File: src/rtl/mem_stage_if.sv
// Data-memory request/acknowledge bus between mem_stage (master) and the data memory (slave).
interface mem_stage_if;
    logic        dmem_req;
    logic        dmem_we;
    logic [15:0] dmem_addr;
    logic [15:0] dmem_wdata;
    logic        dmem_ack;
    logic [15:0] dmem_rdata;

    modport master (
        output dmem_req,
        output dmem_we,
        output dmem_addr,
        output dmem_wdata,
        input  dmem_ack,
        input  dmem_rdata
    );

    modport slave (
        input  dmem_req,
        input  dmem_we,
        input  dmem_addr,
        input  dmem_wdata,
        output dmem_ack,
        output dmem_rdata
    );
endinterface

File: src/rtl/mem_stage.sv
// Pipeline memory-access stage: EX/MEM register, data-memory handshake, MEM->WB register.
// Optional access timeout is built in when MEM_TIMEOUT_EN is defined.
module mem_stage #(
    parameter int unsigned TIMEOUT_CYCLES = 15
) (
    input  logic        clk,
    input  logic        rst,

    input  logic        ex_valid,
    input  logic [15:0] ex_alu_result,
    input  logic [15:0] ex_store_data,
    input  logic [2:0]  ex_write_reg_addr,
    input  logic        ex_mem_read,
    input  logic        ex_mem_write,
    input  logic        ex_reg_write,
    input  logic        ex_mem_to_reg,

    output logic        mem_stall,
    mem_stage_if.master dmem,

    output logic [15:0] mem_forward_data,
    output logic        mem_reg_write,
    output logic [2:0]  mem_write_reg_addr,
    output logic        mem_is_load,

    output logic        wb_valid,
    output logic        wb_reg_write,
    output logic [2:0]  wb_write_reg_addr,
    output logic [15:0] wb_data,
    output logic        mem_error
);

    typedef enum logic {
        IDLE,
        BUSY
    } state_t;

    state_t state;
    state_t state_next;

    logic        m_valid;
    logic [15:0] m_alu_result;
    logic [15:0] m_store_data;
    logic [2:0]  m_write_reg_addr;
    logic        m_mem_read;
    logic        m_mem_write;
    logic        m_reg_write;
    logic        m_mem_to_reg;

    logic        m_is_store;
    logic        capture_mem;
    logic        pending;
    logic        ack_done;
    logic        abort;
    logic        req;
    logic        we;

    // Load wins when both read and write are set.
    assign m_is_store  = m_mem_write & ~m_mem_read;
    assign capture_mem = ~mem_stall & ex_valid & (ex_mem_read | ex_mem_write);

`ifdef MEM_TIMEOUT_EN
    localparam int unsigned CNT_RAW = $clog2(TIMEOUT_CYCLES + 1);
    localparam int unsigned CNT_W   = (CNT_RAW < 4) ? 4 : CNT_RAW;

    logic [CNT_W-1:0] wait_cnt;

    // Every state entry happens on a non-stalled edge, so clearing there covers it.
    always_ff @(posedge clk) begin
        if (rst) begin
            wait_cnt <= '0;
        end else if (!mem_stall) begin
            wait_cnt <= '0;
        end else begin
            wait_cnt <= wait_cnt + 1'b1;
        end
    end

    assign abort = (state == BUSY) && (wait_cnt == CNT_W'(TIMEOUT_CYCLES));

    always_ff @(posedge clk) begin
        if (rst) begin
            mem_error <= 1'b0;
        end else if (abort) begin
            mem_error <= 1'b1;
        end
    end
`else
    assign abort     = 1'b0;
    assign mem_error = 1'b0;
`endif

    always_ff @(posedge clk) begin
        if (rst) begin
            state <= IDLE;
        end else begin
            state <= state_next;
        end
    end

    always_comb begin
        state_next = state;
        case (state)
            IDLE: begin
                if (capture_mem) begin
                    state_next = BUSY;
                end
            end
            BUSY: begin
                if (ack_done || abort) begin
                    state_next = capture_mem ? BUSY : IDLE;
                end
            end
            default: state_next = IDLE;
        endcase
    end

    // An aborted access drops its request, so an ack in that cycle is ignored.
    always_comb begin
        pending   = (state == BUSY) && !abort;
        req       = pending;
        we        = pending & m_is_store;
        ack_done  = pending & dmem.dmem_ack;
        mem_stall = pending & ~dmem.dmem_ack;
    end

    assign dmem.dmem_req   = req;
    assign dmem.dmem_we    = we;
    assign dmem.dmem_addr  = m_alu_result;
    assign dmem.dmem_wdata = m_store_data;

    always_ff @(posedge clk) begin
        if (rst) begin
            m_valid          <= 1'b0;
            m_alu_result     <= '0;
            m_store_data     <= '0;
            m_write_reg_addr <= '0;
            m_mem_read       <= 1'b0;
            m_mem_write      <= 1'b0;
            m_reg_write      <= 1'b0;
            m_mem_to_reg     <= 1'b0;
        end else if (!mem_stall) begin
            m_valid          <= ex_valid;
            m_alu_result     <= ex_alu_result;
            m_store_data     <= ex_store_data;
            m_write_reg_addr <= ex_write_reg_addr;
            m_mem_read       <= ex_mem_read;
            m_mem_write      <= ex_mem_write;
            m_reg_write      <= ex_reg_write;
            m_mem_to_reg     <= ex_mem_to_reg;
        end
    end

    assign mem_forward_data   = m_alu_result;
    assign mem_reg_write      = m_valid & m_reg_write;
    assign mem_write_reg_addr = m_write_reg_addr;
    assign mem_is_load        = m_valid & m_mem_read;

    always_ff @(posedge clk) begin
        if (rst) begin
            wb_valid          <= 1'b0;
            wb_reg_write      <= 1'b0;
            wb_write_reg_addr <= '0;
            wb_data           <= '0;
        end else if (!mem_stall) begin
            wb_valid          <= m_valid;
            wb_reg_write      <= m_valid & m_reg_write & ~m_is_store & ~abort;
            wb_write_reg_addr <= m_write_reg_addr;
            if (abort) begin
                wb_data <= '1;
            end else if (m_mem_to_reg) begin
                wb_data <= dmem.dmem_rdata;
            end else begin
                wb_data <= m_alu_result;
            end
        end else begin
            wb_valid     <= 1'b0;
            wb_reg_write <= 1'b0;
        end
    end

endmodule

File: src/flat_wrapper.sv
// flat-port wrapper written by rule: the top's interface ports become plain ports
module mem_stage_flat 
#(
    parameter int unsigned TIMEOUT_CYCLES = 15
)
  (clk, rst, ex_valid, ex_alu_result, ex_store_data, ex_write_reg_addr, ex_mem_read, ex_mem_write, ex_reg_write, ex_mem_to_reg, mem_stall, mem_forward_data, mem_reg_write, mem_write_reg_addr, mem_is_load, wb_valid, wb_reg_write, wb_write_reg_addr, wb_data, mem_error, dmem_dmem_req, dmem_dmem_we, dmem_dmem_addr, dmem_dmem_wdata, dmem_dmem_ack, dmem_dmem_rdata);
  mem_stage_if dmem_i ();
  input  logic clk;
  input  logic rst;
  input  logic ex_valid;
  input  logic [15:0] ex_alu_result;
  input  logic [15:0] ex_store_data;
  input  logic [2:0] ex_write_reg_addr;
  input  logic ex_mem_read;
  input  logic ex_mem_write;
  input  logic ex_reg_write;
  input  logic ex_mem_to_reg;
  output logic mem_stall;
  output logic [15:0] mem_forward_data;
  output logic mem_reg_write;
  output logic [2:0] mem_write_reg_addr;
  output logic mem_is_load;
  output logic wb_valid;
  output logic wb_reg_write;
  output logic [2:0] wb_write_reg_addr;
  output logic [15:0] wb_data;
  output logic mem_error;
  output wire logic [$bits(dmem_i.dmem_req)-1:0] dmem_dmem_req;
  output wire logic [$bits(dmem_i.dmem_we)-1:0] dmem_dmem_we;
  output wire logic [$bits(dmem_i.dmem_addr)-1:0] dmem_dmem_addr;
  output wire logic [$bits(dmem_i.dmem_wdata)-1:0] dmem_dmem_wdata;
  input wire logic [$bits(dmem_i.dmem_ack)-1:0] dmem_dmem_ack;
  input wire logic [$bits(dmem_i.dmem_rdata)-1:0] dmem_dmem_rdata;
  assign dmem_dmem_req = dmem_i.dmem_req;
  assign dmem_dmem_we = dmem_i.dmem_we;
  assign dmem_dmem_addr = dmem_i.dmem_addr;
  assign dmem_dmem_wdata = dmem_i.dmem_wdata;
  assign dmem_i.dmem_ack = dmem_dmem_ack;
  assign dmem_i.dmem_rdata = dmem_dmem_rdata;
  mem_stage #(.TIMEOUT_CYCLES(TIMEOUT_CYCLES)) u_core (.clk(clk), .rst(rst), .ex_valid(ex_valid), .ex_alu_result(ex_alu_result), .ex_store_data(ex_store_data), .ex_write_reg_addr(ex_write_reg_addr), .ex_mem_read(ex_mem_read), .ex_mem_write(ex_mem_write), .ex_reg_write(ex_reg_write), .ex_mem_to_reg(ex_mem_to_reg), .mem_stall(mem_stall), .dmem(dmem_i), .mem_forward_data(mem_forward_data), .mem_reg_write(mem_reg_write), .mem_write_reg_addr(mem_write_reg_addr), .mem_is_load(mem_is_load), .wb_valid(wb_valid), .wb_reg_write(wb_reg_write), .wb_write_reg_addr(wb_write_reg_addr), .wb_data(wb_data), .mem_error(mem_error));
endmodule
File: config.mk
export PLATFORM = asap7
export DESIGN_NAME = mem_stage_flat
export DESIGN_NICKNAME = d
export VERILOG_FILES = /design/src/rtl/mem_stage_if.sv /design/src/rtl/mem_stage.sv /design/src/flat_wrapper.sv
export SDC_FILE = /design/constraint.sdc
export NUM_CORES = 1
export LEC_CHECK = 0
export BUFFER_PORTS_ARGS = -buffer_cell BUFx2_ASAP7_75t_R
export CAP_MARGIN = 20
export CORE_MARGIN = 2.5
export CORE_UTILIZATION = 50
export CORNER = TC
export CTS_CLUSTER_DIAMETER = 5
export DETAILED_ROUTE_END_ITERATION = 12
export PLACE_DENSITY = 0.83
export REMOVE_ABC_BUFFERS = 1
export SLEW_MARGIN = 40
export SYNTH_ARGS = -nofsm -noshare
export SYNTH_HDL_FRONTEND = slang
export SYNTH_SLANG_ARGS = --single-unit
File: constraint.sdc
# times in ps, capacitances in fF
create_clock -name clk -period 365 [get_ports clk]
set_input_delay 36.5 -clock clk [delete_from_list [all_inputs] [get_ports clk]]
set_output_delay 36.5 -clock clk [all_outputs]
set_load 2 [all_outputs]
==> results of run 1 <==
## routing by layer
metal	part of all wire	up-vias	track usage
M5	0.10	4	0.03959
M1	-	1230	-
M2	0.32	1484	0.1091
M6	0	0	0
M4	0.21	85	0.07024
M3	0.37	228	0.09607
M7	0	-	0
## worst max-delay path: stages, from the launching register on
cell      delay (ps)
DFFHQNx1          60
OR2x6             53
INVx6             51
BUFx2             39
## kinds of logic (layout without fill, tap and decap cells)
| group | Yosys count | after routing | synth area share |
|---|---|---|---|
| and+or+nand+nor | 81 | 81 | 0.1792 |
| DFF | 62 | 62 | 0.4516 |
| AOI/OAI and AO/OA | 78 | 78 | 0.2160 |
| buffers and inverters | 99 | 217 | 0.1522 |
| other | 1 | 1 | 0.001092 |
## per-stage QoR
step | hold slack (ps) | std cells
floorplan | 48.13 | 283
global placement | 61.57 | 484
detailed placement | 61.04 | 484
CTS | 2.582 | 501
global route | 0.7966 | 503
finish | 6.492 | 503
## Yosys cell counts, drive strengths merged
master,instances
AND2,2
AND3,1
AO21,16
AOI211,1
BUF,38
DFFHQN,62
INV,61
NAND2,23
NOR2,2
OA21,3
OA211,58
OR2,52
OR3,1
TIELO,1
## repair_timing
item,4_1_cts,5_1_grt
endpoints found under the hold margin,2,2
endpoints found under the setup margin,0,0
hold buffers,1,2
## layout by cell type, fill, tap and decap left out
cell | synthesis | final
BUFx2 | 28 | 149
BUFx10 | 0 | 2
AO21x1 | 16 | 16
BUFx3 | 4 | 1
DFFHQNx1 | 62 | 62
INVx3 | 0 | 2
TIELOx1 | 1 | 1
BUFx4f | 1 | 1
AOI211x1 | 1 | 1
INVx6 | 1 | 1
AND3x1 | 1 | 1
AND2x2 | 2 | 2
NOR2x1 | 2 | 2
NAND2x1 | 23 | 23
INVx1 | 60 | 60
OA211x2 | 58 | 58
OA21x2 | 3 | 3
OR2x6 | 1 | 1
OR2x2 | 51 | 51
OR3x1 | 1 | 1
BUFx6f | 4 | 1
## where the power goes
part	total, mW	internal, mW	switching [mW]
Sequential	0.223	0.216	0.00737
Clock	0.130	0.0598	0.0705
Combinational	0.103	0.0560	0.0467
Total	0.456	0.332	0.125
## layout make-up
type                            instances  area, µm²
Clock buffer                           14      1.327
Multi-Input combinational cell        159      15.82
Sequential cell                        62      18.08
Tap cell                               64      1.866
Tie cell                                1    0.04374
Fill cell                             436      26.67
Timing Repair Buffer                  140      10.29
Inverter                               61      2.741
Clock inverter                          2     0.1458
## path summary, 6_finish.rpt
check / endpoint / start
worst max-delay path: mem_stall / u_core.state$_SDFF_PP0_
worst min-delay path: u_core.m_valid$_SDFFE_PP0N_ / ex_valid
worst max register to register: u_core.dmem.dmem_addr[1]$_SDFFE_PP0N_ / u_core.state$_SDFF_PP0_
worst min register to register: u_core.wb_reg_write$_SDFF_PP0_ / u_core.m_reg_write$_SDFFE_PP0N_
==> impl_metrics.py, run 1 <==
metrics = {
    "drt": {
        "finalWirelength_um": 997,
        "detailroute.wirelength.m4_um": 212,
        "routedWlPerCell_um": 1.982,
        "initialDrtViolationCount": 113,
        "post-route-drc-count": 0,
        "firstDrtPassIters": 4,
        "m3_length_um": 365,
        "vias": 3031,
        "wl_m2_um": 316,
        "ant_nets": 0,
        "viasPerCell": 6.026,
    },
    "timing": {
        "post-route-min-period_ps": 322.0,
        "setup_tns_ps": 0,
        "hold_viol_final": 0,
        "final-setup-viol-count": 0,
        "clock_skew_ps": 5.270,
        "slew_violations": 0,
        "worstMarginPinSlew_ps": 163.0,
        "maxSlewHeadroom": 0.4905,
        "setup_ws_ps": 43.01,
        "fmax_ghz": 3.106,
        "post-route-period-util": 0.8822,
        "rsz0062_at_grt": "false",
    },
    "placed_design": {
        "port_buffers": 135,
        "gp_routability_congestion": 0.5070,
        "hpwl_um": 788.7,
        "placed_area_um2": 48.62,
        "post-place-ws_ps": 114.6,
    },
    "layout": {
        "stdcell_area_um2": 50.32,
        "insertedDiodeCount": 0,
        "nNetsFinal": 493,
        "final_util": 0.6536,
        "drive_gt1_frac": 0.6196,
        "syn_to_final_growth_pct": 25.67,
    },
    "cts": {
        "postCtsSetupRepairBufs": 0,
        "h-tree-depth": 3,
        "cts_buffers": 9,
        "clk_latency_ps": 60,
        "cts.clk_slew.worst_paths_ps": 31,
        "clock-root-buffer": "BUFx2",
        "cts_buffer_depth": 2,
        "cts_resized": 0,
        "cts_sinks": 62,
        "cts_tree": "built",
    },
    "floorplanning": {
        "io_pins": 137,
        "start_util": 0.5201,
        "die_area_um2": 194.5,
        "die_x_um": 13.95,
        "rows": 32,
        "fp.dieH_um": 13.95,
        "core_um2": 76.98,
    },
    "yosys": {
        "synth_cell_types": 20,
        "syn_area_um2": 40.04,
        "synth_cells": 321,
        "yosysTopAreaCellShare": 0.4516,
        "yosys_warnings": 1,
        "synthTopCellsByArea": "DFFHQNx1 45%, OA211x2 17%, OR2x2 11%",
        "seq_area_frac_synth": 0.4516,
        "syn_area_per_cell_um2": 0.1247,
        "synth_top_cell_by_area": "DFFHQNx1",
        "synth-seq-cells": 62,
    },
    "global_routing": {
        "track_usage": 0.06236,
        "grt_pass1_vias": 3026,
        "grt_first_pass_wirelength_um": 1531,
        "grt_max_degree": 64,
        "grt_overflow": 0,
    },
    "setup_path": {
        "rr_worst_depth": 4,
        "startpoint_type": "flip-flop",
        "r2r_setup_slack_ps": 104,
        "path_class": "flip-flop to primary output",
        "required_ps": 329,
        "crit_path_max_fanout": 63,
        "arrival_ps": 285,
        "worstSetupEndpointType": "primary output",
    },
    "pwr": {
        "vdd_ir_drop_max_mv": 3.194,
        "power_mw": 0.4564,
        "p_leak_nw": 43.26,
        "power.density_nw_per_um2": 9071,
    },
    "outcome": {
        "outcome": "complete, no violations",
    },
    "hold_path": {
        "min_path_cells": 2,
        "hp-class": "input pin to flip-flop",
    },
    "job": {
        "maxCapViolations": 0,
    },
}
(Power assumes the default switching activity.)
==> run 2, diff against run 1 <==
--- a/config.mk
+++ b/config.mk
@@ -12,6 +12,7 @@
 export CORNER = TC
 export CTS_CLUSTER_DIAMETER = 5
 export DETAILED_ROUTE_END_ITERATION = 12
+export GPL_TIMING_DRIVEN = 0
 export PLACE_DENSITY = 0.83
 export REMOVE_ABC_BUFFERS = 1
 export SLEW_MARGIN = 40
==> run 2 against run 1 <==
Effect of this change:
- non-clock buffer count decreased by 1
- hold slack got worse by 1.8 ps
- sequential power barely moved
- via count fell by 0.36%
- setup slack got worse by 9.9 ps
- clock skew grew 0.73 ps
- sequential share of layout area about the same
- design area is essentially flat
- wire length is 1.0% higher
- cell count down 0.20%
- first-iteration DRC count rose by 19%
- die area is the same
- critical endpoint unchanged
- largest cell class unchanged
- largest power group unchanged
==> impl_metrics.py, run 2 (synthesis gave the netlist of run 1 again) <==
metrics = {
    "timing": {
        "worstMarginPinSlew_ps": 149.5,
        "post-route-period-util": 0.9093,
        "slew_violations": 0,
        "fmax_ghz": 3.013,
        "maxSlewHeadroom": 0.5328,
        "hold_viol_final": 0,
        "hold_slack_ps": 4.713,
        "setup_tns_ps": 0,
        "rsz0062_at_grt": "false",
        "clock_skew_ps": 5.997,
        "post-route-min-period_ps": 331.9,
        "setup_ws_ps": 33.11,
        "final-setup-viol-count": 0,
    },
    "placed_design": {
        "dp_cells": 484,
        "port_buffers": 135,
        "hpwl_um": 782.1,
        "gp_routability_congestion": 0.5088,
        "post-place-ws_ps": 112.5,
    },
    "hold_path": {
        "min-delay-start": "ex_reg_write",
        "hp-class": "input pin to flip-flop",
    },
    "pwr": {
        "power.density_nw_per_um2": 9003,
        "vdd_ir_drop_max_mv": 2.061,
        "clkPwrFrac": 0.280,
        "p_seq_frac": 0.497,
        "p_leak_nw": 43.35,
        "p_sw_mw": 0.1252,
        "internal_power_mw": 0.3280,
        "p_comb_frac": 0.223,
        "netSwitchingFraction": 0.2763,
    },
    "cts": {
        "cts_sinks": 62,
        "cts_tree": "built",
        "ctsHoldBuffers": 1,
        "clk_latency_ps": 61,
        "cts.clk_slew.worst_paths_ps": 32,
        "postCtsSetupRepairBufs": 0,
        "cts_resized": 0,
        "cts_buffer_depth": 2,
        "clock-root-buffer": "BUFx2",
        "cts_buffers": 9,
        "h-tree-depth": 3,
    },
    "drt": {
        "initialDrtViolationCount": 134,
        "vias": 3020,
        "firstDrtPassIters": 4,
        "routedWlPerCell_um": 2.006,
        "detailroute.wirelength.m4_um": 198,
        "ant_nets": 0,
        "post-route-drc-count": 0,
        "wl_m2_um": 331,
        "m3_length_um": 378,
        "finalWirelength_um": 1007,
        "viasPerCell": 6.016,
    },
    "outcome": {
        "outcome": "complete, no violations",
    },
    "setup_path": {
        "worstSetupEndpointType": "primary output",
        "required_ps": 329,
        "startpoint_type": "flip-flop",
        "crit_path_max_fanout": 63,
        "path_class": "flip-flop to primary output",
        "startpoint": "u_core.state$_SDFF_PP0_",
        "arrival_ps": 295,
        "rr_startpoint": "u_core.state$_SDFF_PP0_",
    },
    "floorplanning": {
        "die_area_um2": 194.5,
        "core_um2": 76.98,
        "fp.dieH_um": 13.95,
        "io_pins": 137,
        "rows": 32,
        "start_util": 0.5201,
        "die_x_um": 13.95,
    },
    "layout": {
        "layout_commonest_cell": "BUFx2",
        "finalNonFillerCells": 502,
        "layout_common_cells": "147 x BUFx2, 61 x DFFHQNx1, 59 x INVx1",
        "fillers": 430,
        "multi_input_area_um2": 15.82,
        "seq_area_um2": 18.09,
        "nNetsFinal": 492,
        "final_util": 0.6540,
        "syn_to_final_growth_pct": 25.75,
        "insertedDiodeCount": 0,
        "drive_gt1_frac": 0.6233,
    },
    "global_routing": {
        "track_usage": 0.06139,
        "grt_pass1_vias": 2992,
        "grt_overflow": 0,
        "grt_max_degree": 64,
        "grt_first_pass_wirelength_um": 1505,
    },
    "job": {
        "maxCapViolations": 0,
    },
}
run 2: worst paths after layout:
path | endpoint | slack [ps] | depth (start not counted)
worst max-delay path | mem_stall | 33 | 3
worst min-delay path | u_core.m_reg_write$_SDFFE_PP0N_ | 5 | 2
worst max register to register | u_core.dmem.dmem_addr[12]$_SDFFE_PP0N_ | 94 | 4
worst min register to register | u_core.wb_reg_write$_SDFF_PP0_ | 60 | 1
run 2: cell type report:
| type | count | area share |
|---|---|---|
| clock buffer | 14 | 0.02549 |
| multi-input combinational | 159 | 0.3142 |
| clock inverter | 2 | 0.002896 |
| sequential | 62 | 0.3594 |
| timing repair buffer | 139 | 0.2053 |
| tap | 64 | 0.03707 |
| tie | 1 | 0.0008688 |
| inverter | 61 | 0.05474 |
run 2: worst max-delay path: stages (launching register included):
cell,delay (ps)
DFFHQNx1,61
OR2x6,46
INVx6,58
BUFx2,40
run 2: metal layers:
layer | part of all wire | up-vias | track usage
M1 | - | 1228 | -
M2 | 0.33 | 1495 | 0.1070
M3 | 0.38 | 222 | 0.09914
M4 | 0.20 | 73 | 0.06377
M5 | 0.097 | 2 | 0.03897
M6 | 0 | 0 | 0
M7 | 0 | - | 0
run 2: through the flow:
stage	instance area, µm²	power [mW]
2_1_floorplan	36.68	0.2965
4_1_cts	50.27	0.4569
3_5_place_dp	48.77	0.3356
3_3_place_gp	48.39	0.3342
6_report	50.34	0.4532
5_1_grt	50.34	0.4681
run 2: power groups by stage:
stage	sequential [mW]	combinational [mW]	clock (mW)
3_5_place_dp	0.234	0.102	0
5_1_grt	0.226	0.107	0.135
4_1_cts	0.226	0.102	0.129
6_report	0.225	0.101	0.127
2_1_floorplan	0.233	0.0639	0
3_3_place_gp	0.233	0.101	0
